[src/rtl/pistormx_pkg.sv]
// Shared definitions for the PistormX bus arbiter: state encoding, default grant timeout
// and the placement of the arbiter state inside the Pi-visible REG_STATUS word.
package pistormx_pkg;

  typedef enum logic [1:0] {
    OWNED   = 2'd0,
    GRANT   = 2'd1,
    GRANTED = 2'd2,
    RECLAIM = 2'd3
  } arb_state_e;

  localparam int DEFAULT_GRANT_TIMEOUT = 15;

  localparam int REG_STATUS_ARB_LSB = 11;
  localparam int REG_STATUS_ARB_MSB = REG_STATUS_ARB_LSB + 1;

  // Drops the arbiter state into an otherwise-empty REG_STATUS word for OR-merging.
  function automatic logic [15:0] status_arb_field(input logic [1:0] arb_state);
    logic [15:0] word;
    word = '0;
    word[REG_STATUS_ARB_MSB:REG_STATUS_ARB_LSB] = arb_state;
    return word;
  endfunction

endpackage

[src/rtl/pistormx_sync.sv]
// Reset-to-1 synchronizer chain for the active-low 68000 arbitration pins.
// Latency: SYNC_STAGES c7m falling edges; no backpressure.
module pistormx_sync #(
  parameter int SYNC_STAGES = 2
) (
  input  logic c7m,
  input  logic op_reqrst,
  input  logic async_i,
  output logic sync_o
);

  logic [SYNC_STAGES-1:0] chain_q;

  always_ff @(negedge c7m or posedge op_reqrst) begin
    if (op_reqrst) begin
      chain_q <= '1;
    end else begin
      chain_q <= {chain_q[SYNC_STAGES-2:0], async_i};
    end
  end

  assign sync_o = chain_q[SYNC_STAGES-1];

endmodule

[src/rtl/pistormx_bus_arbiter.sv]
// 68000 bus-mastership arbiter: Pi engine vs BR/BG/BGACK DMA masters, all outputs registered on c7m fall.
// Optional grant watchdog enabled by PISTORMX_GRANT_TIMEOUT_EN.
module pistormx_bus_arbiter
  import pistormx_pkg::*;
#(
  parameter int SYNC_STAGES   = 2,
  parameter int GRANT_TIMEOUT = DEFAULT_GRANT_TIMEOUT
) (
  input  logic       c7m,
  input  logic       op_reqrst,
  input  logic       m68k_br_n,
  input  logic       m68k_bgack_n,
  input  logic       cycle_idle,
  input  logic       op_req,
  output logic       start_ok,
  output logic       bus_release,
  output logic       m68k_bg_n,
  output logic [1:0] arb_state,
  output logic       arb_err
);

  logic br_sync_n;
  logic bgack_sync_n;
  logic br_s;
  logic bgack_s;

  pistormx_sync #(.SYNC_STAGES(SYNC_STAGES)) u_sync_br (
    .c7m      (c7m),
    .op_reqrst(op_reqrst),
    .async_i  (m68k_br_n),
    .sync_o   (br_sync_n)
  );

  pistormx_sync #(.SYNC_STAGES(SYNC_STAGES)) u_sync_bgack (
    .c7m      (c7m),
    .op_reqrst(op_reqrst),
    .async_i  (m68k_bgack_n),
    .sync_o   (bgack_sync_n)
  );

  assign br_s    = ~br_sync_n;
  assign bgack_s = ~bgack_sync_n;

  arb_state_e state_q, state_d;
  logic       bg_n_q, bg_n_d;
  logic       bus_release_q, bus_release_d;
  logic       start_ok_q, start_ok_d;
  logic       grant_expired;
  logic       grant_blocked;

`ifdef PISTORMX_GRANT_TIMEOUT_EN
  localparam int CNT_W = $clog2(GRANT_TIMEOUT + 1);

  logic [CNT_W-1:0] cnt_q, cnt_d;
  logic             err_q, err_d;
  logic             hold_q, hold_d;

  assign grant_expired = (state_q == GRANT) && (cnt_q == CNT_W'(GRANT_TIMEOUT - 1));
  // After a watchdog withdrawal, re-grant only once the requester has let go of BR.
  assign grant_blocked = hold_q;

  always_comb begin
    cnt_d  = '0;
    err_d  = err_q;
    hold_d = hold_q;
    if (state_q == GRANT) begin
      cnt_d = cnt_q + 1'b1;
    end
    if (grant_expired && !bgack_s && br_s) begin
      err_d  = 1'b1;
      hold_d = 1'b1;
    end else if (!br_s) begin
      hold_d = 1'b0;
    end
  end

  always_ff @(negedge c7m or posedge op_reqrst) begin
    if (op_reqrst) begin
      cnt_q  <= '0;
      err_q  <= 1'b0;
      hold_q <= 1'b0;
    end else begin
      cnt_q  <= cnt_d;
      err_q  <= err_d;
      hold_q <= hold_d;
    end
  end

  assign arb_err = err_q;
`else
  assign grant_expired = 1'b0;
  assign grant_blocked = 1'b0;
  assign arb_err       = 1'b0;
`endif

  always_comb begin
    state_d = state_q;
    case (state_q)
      OWNED: begin
        if (bgack_s) begin
          state_d = GRANTED;
        end else if (br_s && cycle_idle && !grant_blocked) begin
          state_d = GRANT;
        end
      end
      GRANT: begin
        if (bgack_s) begin
          state_d = GRANTED;
        end else if (!br_s || grant_expired) begin
          state_d = OWNED;
        end
      end
      GRANTED: begin
        if (!bgack_s) begin
          state_d = RECLAIM;
        end
      end
      RECLAIM: begin
        state_d = br_s ? GRANT : OWNED;
      end
      default: state_d = OWNED;
    endcase

    // Outputs follow the next state so every pin moves on the same edge as the state.
    bg_n_d        = (state_d != GRANT);
    bus_release_d = (state_d != OWNED);
    start_ok_d    = (state_d == OWNED) && !br_s;
  end

  always_ff @(negedge c7m or posedge op_reqrst) begin
    if (op_reqrst) begin
      state_q       <= OWNED;
      bg_n_q        <= 1'b1;
      bus_release_q <= 1'b0;
      start_ok_q    <= 1'b0;
    end else begin
      state_q       <= state_d;
      bg_n_q        <= bg_n_d;
      bus_release_q <= bus_release_d;
      start_ok_q    <= start_ok_d;
    end
  end

  assign arb_state   = state_q;
  assign m68k_bg_n   = bg_n_q;
  assign bus_release = bus_release_q;
  assign start_ok    = start_ok_q;

  // A pending Pi request is simply held off by start_ok; the arbiter never needs to see it.
  logic unused_ok;
  assign unused_ok = op_req;

endmodule

[config.mk]
export PLATFORM = ihp-sg13g2
export DESIGN_NAME = pistormx_bus_arbiter
export DESIGN_NICKNAME = d
export VERILOG_FILES = /design/src/rtl/pistormx_pkg.sv /design/src/rtl/pistormx_sync.sv /design/src/rtl/pistormx_bus_arbiter.sv
export SDC_FILE = /design/constraint.sdc
export NUM_CORES = 1
export LEC_CHECK = 0
export BUFFER_PORTS_ARGS = -buffer_cell sg13g2_buf_2
export CAP_MARGIN = 25
export CORE_AREA = 18 18 81 84
export DETAILED_ROUTE_END_ITERATION = 6
export DIE_AREA = 0 0 99 102
export PLACE_DENSITY = 0.33
export SLEW_MARGIN = 20
export SYNTH_ARGS = -nofsm -noshare
export SYNTH_HDL_FRONTEND = slang
export SYNTH_SLANG_ARGS = --single-unit
[constraint.sdc]
create_clock -name c7m -period 0.8 [get_ports c7m]
set_input_delay 0.16 -clock c7m [delete_from_list [all_inputs] [get_ports c7m]]
set_output_delay 0.16 -clock c7m [all_outputs]
set_load 0.05 [all_outputs]
==> impl_metrics.env, run 1 <==
export IMPL_rsz0062_at_grt="true"
export IMPL_die_y_um=102
export IMPL_dp_slack_ns=-0.211
export IMPL_crit_slowest_cell="dfrbpq_2"
export IMPL_wl_per_cell_um=17.6
export IMPL_port_buffers=9
export IMPL_first_global_vias=267
export IMPL_startpoint="m68k_bg_n$_DFF_NP1_"
export IMPL_core_area_mm2=0.00401
export IMPL_synth_cell_types=12
export IMPL_place_inst=44
export IMPL_drt_pass1_iter_count=4
export IMPL_syn_nets=37
export IMPL_cts_root_buf="buf_2"
export IMPL_setup_slack_ns=-0.247
export IMPL_cts_buffers=3
export IMPL_path_class="reg -> out"
export IMPL_reg2reg_to="arb_state[0]$_DFF_NP0_"
export IMPL_initial_core_util=0.154
export IMPL_cp_start_kind="register"
export IMPL_leakage_uw=0.195
export IMPL_antenna_found_initial=0
export IMPL_instances_no_fill=57
export IMPL_reg2reg_from="arb_state[1]$_DFF_NP0_"
export IMPL_path_cells="inv_4 -> buf_8"
export IMPL_slew_headroom=0.952
export IMPL_holdPathStages=0
export IMPL_worstSkewPairLatency_ns=0.20
export IMPL_synth_cells=31
export IMPL_hold_path_class="reg -> reg"
export IMPL_drv_cap=0
export IMPL_drv_fanout=0
export IMPL_htreeDepth=1
export IMPL_drtAntennaViolNets=0
export IMPL_grt_usage=0.0169
export IMPL_clk_path_buf_depth=2
export IMPL_violations="setup timing"
export IMPL_routed_via_density=4.33
export IMPL_slew_violations=0
export IMPL_worst_pin_slew_ns=0.119
export IMPL_hp_start="u_sync_br.chain_q[0]$_DFF_NP1_"
export IMPL_r2r_setup_slack_ns=0.09
export IMPL_gr_total_overflow=0
export IMPL_hold_end="u_sync_br.chain_q[1]$_DFF_NP1_"
export IMPL_tap_cells=0
export IMPL_vias=247
export IMPL_crit_fanout=1
export IMPL_yosysSeqAreaShare=0.715
export IMPL_cp_end_kind="primary output"
export IMPL_cp_arrival_ns=0.89
export IMPL_dieWidth_um=99
export IMPL_cpPeakStageDelay_ns=0.19
export IMPL_cts_tree="done"
export IMPL_final_net_count=64
export IMPL_peakVddDrop_mv=4.81
export IMPL_status="finished, violations left"
export IMPL_p_per_area_mw_per_mm2=1750
export IMPL_hpwl_um=746
export IMPL_yosysWarningCount=1
export IMPL_clock_skew_ns=0.00943
export IMPL_antenna_cells=0
export IMPL_layout_drive_gt1_share=0.404
export IMPL_clk_pin_slew_ns=0.03
export IMPL_grt_max_degree=7
export IMPL_ctsHoldBuffers=0
export IMPL_ys_ff_latch=9
export IMPL_cp_required_ns=0.64
export IMPL_area_growth_pct=53.5
export IMPL_grt_pass1_wl_mm=1.69
export IMPL_drc=0
export IMPL_crit_buf_inv=2
export IMPL_syn_avg_cell_area_um2=19.9
export IMPL_drt_total_wl_mm=1.01
export IMPL_critical_path_top_delay_family="flip-flops"
export IMPL_rr_worst_depth=5
export IMPL_synth_area_um2=617
export IMPL_hold_viol=0
export IMPL_setup_violations=5
export IMPL_cts_sinks=9
export IMPL_num_rows=17
export IMPL_dieArea_mm2=0.0101
export IMPL_pin_count=12
export IMPL_first_iter_violations=35
export IMPL_gp_congestion=0.460
[area by class of cell]
cell class                      count  area (µm²)
Tie cell                            1        7.26
Clock inverter                     10        54.4
Sequential cell                     9         450
Inverter                            6        39.9
Clock buffer                        3        27.2
Multi-Input combinational cell     13         123
Timing Repair Buffer               15         245
Fill cell                         297        3060
[power by group]
part | internal, µW | total [µW] | switching (µW)
Clock | 113 | 270 | 157
Combinational | 287 | 580 | 294
Sequential | 765 | 811 | 45.9
[state kept, by name, indices dropped and copies added, names as in the netlist]
name / count
arb_state: 2
u_sync_br.chain_q: 2
start_ok: 1
u_sync_bgack.chain_q: 2
m68k_bg_n: 1
bus_release: 1
[cells in the mapped netlist]
master / n / share of area
nor2b_1: 1 / 0.015
o21ai_1: 2 / 0.029
nor3_2: 1 / 0.026
or2_1: 1 / 0.015
dfrbpq_1: 9 / 0.71
tielo: 1 / 0.012
nor2_1: 4 / 0.047
nor2b_2: 1 / 0.021
a22oi_1: 1 / 0.018
inv_1: 7 / 0.062
a21oi_1: 2 / 0.029
buf_1: 1 / 0.012
[through the flow]
step | hold WS (ns) | instance area (µm²) | setup TNS (ns) | total power, µW | utilization
finish | 0.194 | 947 | -1.14 | 1660 | 0.236
global route | 0.204 | 947 | -1.34 | 1760 | 0.236
CTS | 0.195 | 947 | -1.20 | 1690 | 0.236
detailed placement | 0.186 | 775 | -1.53 | 1290 | 0.193
global placement | 0.185 | 775 | -1.53 | 1290 | 0.193
floorplan | 0.184 | 631 | -0.180 | 1150 | -
[layout by cell type (no fill, tap or decap), drive strengths merged]
| cell | synthesis | final |
|---|---|---|
| nor2b | 2 | 2 |
| nor2 | 4 | 4 |
| buf | 1 | 18 |
| tielo | 1 | 1 |
| or2 | 1 | 1 |
| inv | 7 | 16 |
| nor3 | 1 | 1 |
| a22oi | 1 | 1 |
| o21ai | 2 | 2 |
| dfrbpq | 9 | 9 |
| a21oi | 2 | 2 |
[how the worst max path moves through the flow]
stage / end / slack (ns) / cells after the start
2_1_floorplan: arb_state[0]$_DFF_NP0_ / -0.11 / 3
3_3_place_gp: arb_state[0]$_DFF_NP0_ / -0.21 / 4
3_5_place_dp: arb_state[0]$_DFF_NP0_ / -0.21 / 4
4_1_cts: m68k_bg_n / -0.26 / 2
5_1_grt: m68k_bg_n / -0.29 / 2
6_report: m68k_bg_n / -0.25 / 2
[routing by layer]
| metal | routed length (µm) | vias to the layer above | part of all wire | global-route usage |
|---|---|---|---|---|
| Metal1 | - | 150 | - | - |
| Metal5 | 0 | - | 0 | 0 |
| Metal2 | 621 | 97 | 0.62 | 0.0418 |
| Metal3 | 384 | 0 | 0.38 | 0.0271 |
| Metal4 | 0 | 0 | 0 | 0 |
[repair_timing]
| action | in CTS | in global routing |
|---|---|---|
| setup buffers | 1 | 0 |
| setup endpoints to repair | 6 | 5 |
| endpoints found under the hold margin | 0 | 0 |
| gates resized for setup | 12 | 0 |
[cells by family (layout without fill, tap and decap cells)]
group / count (synthesis) / in the layout / synth area share
AO/OA/AOI/OAI: 5 / 5 / 0.0764
buffers and inverters: 8 / 34 / 0.0735
flip-flops: 9 / 9 / 0.715
other: 1 / 1 / 0.0118
AND/OR/NAND/NOR: 8 / 8 / 0.124
No activity file was read; power rests on OpenSTA's default activity.
==> inputs of run 2 (changes only) <==
CELL_PAD_IN_SITES_DETAIL_PLACEMENT = 1   (was unset)
CELL_PAD_IN_SITES_GLOBAL_PLACEMENT = 2   (was unset)
PLACE_DENSITY = 0.45   (was 0.33)
==> run 2 against run 1 <==
  * The run still ends with setup timing unresolved
  * Utilization up 0.54 points
  * Final area up 2.3%
  * Cell count unchanged
  * Worst hold slack worse by 0.00076 ns
  * Sequential power about the same
  * Clock skew down 0.0015 ns
  * Sequential share of layout area down 1.1 points
  * Non-clock buffer count unchanged
  * Worst setup slack better by 0.0091 ns
  * Via count down 1.2%
  * First-iteration DRC count down 60%
  * Wire length down 2.6%
  * Critical endpoint unchanged
==> impl_metrics.env, run 2 (synthesized netlist as in run 1, its figures left out) <==
export IMPL_cp_end_kind="primary output"
export IMPL_cts_tree="done"
export IMPL_drc=0
export IMPL_dieArea_mm2=0.0101
export IMPL_holdPathStages=0
export IMPL_slew_headroom=0.950
export IMPL_peakVddDrop_mv=2.08
export IMPL_gr_total_overflow=0
export IMPL_cpPeakStageDelay_ns=0.19
export IMPL_final_common_cell="inv_1"
export IMPL_port_buffers=9
export IMPL_finish_utilization=0.242
export IMPL_instances_no_fill=57
export IMPL_gp_congestion=0.470
export IMPL_cp_start_kind="register"
export IMPL_setup_slack_ns=-0.238
export IMPL_num_rows=17
export IMPL_vias=244
export IMPL_wl_per_cell_um=17.2
export IMPL_cts_root_buf="buf_2"
export IMPL_r2r_setup_slack_ns=0.07
export IMPL_area_growth_pct=57.1
export IMPL_place_inst=44
export IMPL_hold_path_class="reg -> reg"
export IMPL_path_class="reg -> out"
export IMPL_violations="setup timing"
export IMPL_globalRoutemetal4Util=0
export IMPL_htreeDepth=1
export IMPL_rsz0062_at_grt="true"
export IMPL_hp_start="u_sync_br.chain_q[0]$_DFF_NP1_"
export IMPL_antenna_found_initial=0
export IMPL_clk_pin_slew_ns=0.03
export IMPL_leakage_uw=0.193
export IMPL_drv_cap=0
export IMPL_setup_violations=6
export IMPL_drv_fanout=0
export IMPL_layout_drive_gt1_share=0.404
export IMPL_cp_arrival_ns=0.88
export IMPL_tns_ns=-1.13
export IMPL_hold_worst_slack_ns=0.193
export IMPL_dieWidth_um=99
export IMPL_final_net_count=64
export IMPL_crit_fanout=1
export IMPL_use_metal3=0.0238
export IMPL_p_per_area_mw_per_mm2=1710
export IMPL_routed_via_density=4.28
export IMPL_initial_core_util=0.154
export IMPL_status="finished, violations left"
export IMPL_tap_cells=0
export IMPL_worst_pin_slew_ns=0.125
export IMPL_cts_sinks=9
export IMPL_reg2reg_from="arb_state[1]$_DFF_NP0_"
export IMPL_antenna_cells=0
export IMPL_cp_required_ns=0.64
export IMPL_clock_skew_ns=0.00791
export IMPL_reg2reg_to="arb_state[0]$_DFF_NP0_"
export IMPL_worstSkewPairLatency_ns=0.19
export IMPL_grt_use_metal2=0.0418
export IMPL_grt_max_degree=7
export IMPL_cts_buffers=3
export IMPL_drt_total_wl_um=979
export IMPL_dp_slack_ns=-0.218
export IMPL_drt_pass1_iter_count=4
export IMPL_slew_violations=0
export IMPL_pin_count=12
export IMPL_path_cells="inv_4 -> buf_8"
export IMPL_grt_pass1_wl_mm=1.63
export IMPL_grt_busiest_layer="Metal2"
export IMPL_grt_usage=0.0160
export IMPL_core_area_mm2=0.00401
export IMPL_rr_worst_depth=5
export IMPL_hold_viol=0
export IMPL_layout_common_cells="inv_1 (14), buf_8 (7), buf_2 (6), dfrbpq_2 (5)"
export IMPL_first_iter_violations=14
export IMPL_drtAntennaViolNets=0
export IMPL_first_global_vias=271
export IMPL_crit_slowest_cell="dfrbpq_2"
export IMPL_clk_path_buf_depth=2
export IMPL_hold_end="u_sync_br.chain_q[1]$_DFF_NP1_"
export IMPL_die_y_um=102
## run 2: cell count changes in the layout (fill, tap and decap cells not counted)
cell and change:
buf_16 +1, buf_8 -1
## run 2: layout make-up
class / instances / area [µm²]
clock buffers: 3 / 27.2
clock inverters: 10 / 54.4
fillers: 296 / 3040
inverters: 6 / 39.9
multi-input cells: 13 / 123
flip-flops and latches: 9 / 450
tie cells: 1 / 7.26
repair buffers: 15 / 267
## run 2: worst max path at each step
stage	startpoint	endpoint	slack, ns	depth (start not counted)
floorplan	cycle_idle	arb_state[0]$_DFF_NP0_	-0.11	3
CTS	m68k_bg_n$_DFF_NP1_	m68k_bg_n	-0.25	2
finish	m68k_bg_n$_DFF_NP1_	m68k_bg_n	-0.24	2
global route	m68k_bg_n$_DFF_NP1_	m68k_bg_n	-0.27	2
global placement	cycle_idle	arb_state[0]$_DFF_NP0_	-0.21	4
detailed placement	cycle_idle	arb_state[0]$_DFF_NP0_	-0.22	4
## run 2: metal layers
| metal | wire [µm] | vias to the layer above |
|---|---|---|
| Metal1 | - | 150 |
| Metal4 | 0 | 0 |
| Metal2 | 608 | 94 |
| Metal5 | 0 | - |
| Metal3 | 370 | 0 |
## run 2: metrics by stage
stage | instance area [µm²] | total power [µW]
4_1_cts | 969 | 1680
5_1_grt | 969 | 1750
6_report | 969 | 1660
3_3_place_gp | 775 | 1300
3_5_place_dp | 775 | 1290
2_1_floorplan | 631 | 1150
## run 2: critical path, delay by kind of cell, from the launching register on
family | cells | cell delay [ns]
flops | 1 | 0.19
buf+inv | 2 | 0.11
## run 2: power by group
group | total [µW] | switching (µW) | internal [µW]
registers | 811 | 45.2 | 766
clock network | 262 | 148 | 113
logic | 589 | 297 | 291
total | 1660 | 491 | 1170
## run 2: timing repair
action,4_1_cts,5_1_grt
endpoints found under the setup margin,6,6
gates resized for setup,13,0
setup buffers,1,0
hold buffers,0,0
==> inputs of run 3 (changes only) <==
ABC_AREA = 1   (was unset)
==> run 3 against run 2 <==
  * Highest routed layer unchanged
  * Synthesized area fell by 0.88%
  * Register-to-register slack got worse by 0.04 ns
  * Count of clock-buffer cells in the layout did not move
  * Non-clock buffer count did not move
  * The run still ends with setup timing unresolved
  * Cell count rose by 1.8%
  * Critical endpoint unchanged
  * Largest cell class unchanged
==> impl_metrics.env, run 3 <==
export IMPL_status="finished, violations left"
export IMPL_violations="setup timing"
export IMPL_htreeDepth=1
export IMPL_tap_cells=0
export IMPL_gr_total_overflow=0
export IMPL_synth_cell_types=12
export IMPL_hold_viol=0
export IMPL_cts_root_buf="buf_2"
export IMPL_leakage_uw=0.192
export IMPL_antenna_found_initial=0
export IMPL_die_y_um=102
export IMPL_p_per_area_mw_per_mm2=1660
export IMPL_core_area_mm2=0.00401
export IMPL_dieWidth_um=99
export IMPL_antenna_cells=0
export IMPL_ys_ff_latch=9
export IMPL_drv_cap=0
export IMPL_wl_per_cell_um=16.7
export IMPL_cts_tree="done"
export IMPL_slew_violations=0
export IMPL_synth_commonest_cells="dfrbpq_1 (9), inv_1 (7), nand2_1 (7)"
export IMPL_synth_ff_type="dfrbpq_1"
export IMPL_worstSkewPairLatency_ns=0.19
export IMPL_cp_end_kind="primary output"
export IMPL_cts_sinks=9
export IMPL_slew_headroom=0.949
export IMPL_ctsHoldBuffers=0
export IMPL_gp_congestion=0.470
export IMPL_yosysSeqAreaShare=0.721
export IMPL_port_buffers=9
export IMPL_crit_fanout=1
export IMPL_final_common_cell="inv_1"
export IMPL_first_global_vias=266
export IMPL_drt_total_wl_um=967
export IMPL_num_rows=17
export IMPL_cp_start_kind="register"
export IMPL_vias=234
export IMPL_clk_pin_slew_ns=0.03
export IMPL_hpwl_um=784
export IMPL_drtAntennaViolNets=0
export IMPL_post_dp_cell_area_um2=786
export IMPL_cp_arrival_ns=0.88
export IMPL_finish_utilization=0.244
export IMPL_fin_area_um2=978
export IMPL_syn_nets=38
export IMPL_cp_required_ns=0.64
export IMPL_routed_via_density=4.03
export IMPL_grt_pass1_wl_mm=1.52
export IMPL_dieArea_mm2=0.0101
export IMPL_cts_buffers=3
export IMPL_synth_area_um2=611
export IMPL_hold_worst_slack_ns=0.194
export IMPL_drv_fanout=0
export IMPL_pin_count=12
export IMPL_area_growth_pct=59.9
export IMPL_hold_path_class="reg -> reg"
export IMPL_drt_pass1_iter_count=2
export IMPL_drc=0
export IMPL_peakVddDrop_mv=4.27
export IMPL_rsz0062_at_grt="true"
export IMPL_grt_max_degree=6
export IMPL_syn_avg_cell_area_um2=19.1
export IMPL_final_net_count=65
export IMPL_setup_violations=6
export IMPL_layout_common_cells="inv_1 (14), buf_8 (7), buf_2 (6), dfrbpq_1 (5)"
export IMPL_initial_core_util=0.152
export IMPL_clk_path_buf_depth=2
export IMPL_path_class="reg -> out"
export IMPL_synth_area_leader_cell="dfrbpq_1"
export IMPL_yosysWarningCount=1
export IMPL_synth_cells=32
export IMPL_yosysMostFrequentCell="dfrbpq_1"
export IMPL_fillers=299
export IMPL_yosys_top_cells_area="dfrbpq_1 (72%), nand2_1 (8.3%), inv_1 (6.2%)"
export IMPL_grt_usage=0.0156
export IMPL_worst_pin_slew_ns=0.127
export IMPL_clock_skew_ns=0.00151
export IMPL_layout_drive_gt1_share=0.448
export IMPL_synth_top_area_share=0.721
export IMPL_setup_slack_ns=-0.242
export IMPL_first_iter_violations=13
## run 3: cell count changes after synthesis
cell,before,now
nor2b_1,1,0
o21ai_1,2,1
nand3_1,0,1
nor3_2,1,0
inv_4,0,1
a22oi_1,1,0
or2_1,1,0
nand2b_1,0,1
a21oi_1,2,1
nor2_1,4,1
nand2_1,0,7
## run 3: timing repair
item / CTS / global route
gates resized for setup: 13 / 1
setup endpoints to repair: 7 / 8
setup buffers: 0 / 0
pin swaps: 0 / 0
## run 3: worst max-delay path: stages, from the launching register on
cell and delay (ns):
dfrbpq_2 0.19, inv_4 0.03, buf_8 0.08
## run 3: layout make-up
cell class | instances | area (µm²) | area share
clock inverter | 10 | 54.4 | 0.0557
sequential | 9 | 448 | 0.458
multi-input combinational | 13 | 123 | 0.126
clock buffer | 3 | 27.2 | 0.0278
tie | 1 | 7.26 | 0.00742
timing repair buffer | 15 | 267 | 0.273
inverter | 7 | 50.8 | 0.0519
## run 3: per-layer routing
metal   global-route usage  vias to the layer above  wire length (µm)  share of wire
Metal1                   -                      148                 -              -
Metal2              0.0376                       86               560           0.58
Metal3              0.0260                        0               406           0.42
Metal4                   0                        0                 0              0
Metal5                   0                        -                 0              0
## run 3: kinds of logic after synthesis
family	after synthesis	synth area share
buffers and inverters	9	0.0920
AOI/OAI and AO/OA	2	0.0297
and+or+nand+nor	11	0.145
DFF	9	0.721
other	1	0.0119
## run 3: final timing paths
path	cells past startpoint	slack [ns]	start	end
setup / recovery	2	-0.24	m68k_bg_n$_DFF_NP1_	m68k_bg_n
hold / removal	0	0.19	u_sync_bgack.chain_q[0]$_DFF_NP1_	u_sync_bgack.chain_q[1]$_DFF_NP1_
setup reg to reg	5	0.03	arb_state[1]$_DFF_NP0_	start_ok$_DFF_NP0_
hold reg to reg	0	0.19	u_sync_bgack.chain_q[0]$_DFF_NP1_	u_sync_bgack.chain_q[1]$_DFF_NP1_
max in group asynchronous	3	0.12	op_reqrst	m68k_bg_n$_DFF_NP1_
min in group asynchronous	3	0.65	op_reqrst	u_sync_br.chain_q[0]$_DFF_NP1_
## run 3: through the flow
stage	instances	setup TNS [ns]	power, µW	worst slack, ns
6_report	58	-1.16	1630	-0.242
5_1_grt	58	-1.40	1710	-0.276
4_1_cts	58	-1.23	1640	-0.250
3_5_place_dp	46	-1.82	1270	-0.230
3_3_place_gp	46	-1.81	1270	-0.229
2_1_floorplan	32	-0.364	1120	-0.118
## run 3: power breakdown
part           total [µW]  internal (µW)  switching (µW)
combinational         566            270             296
sequential            800            755            45.5
clock                 260            113             147
total                1630           1140             489
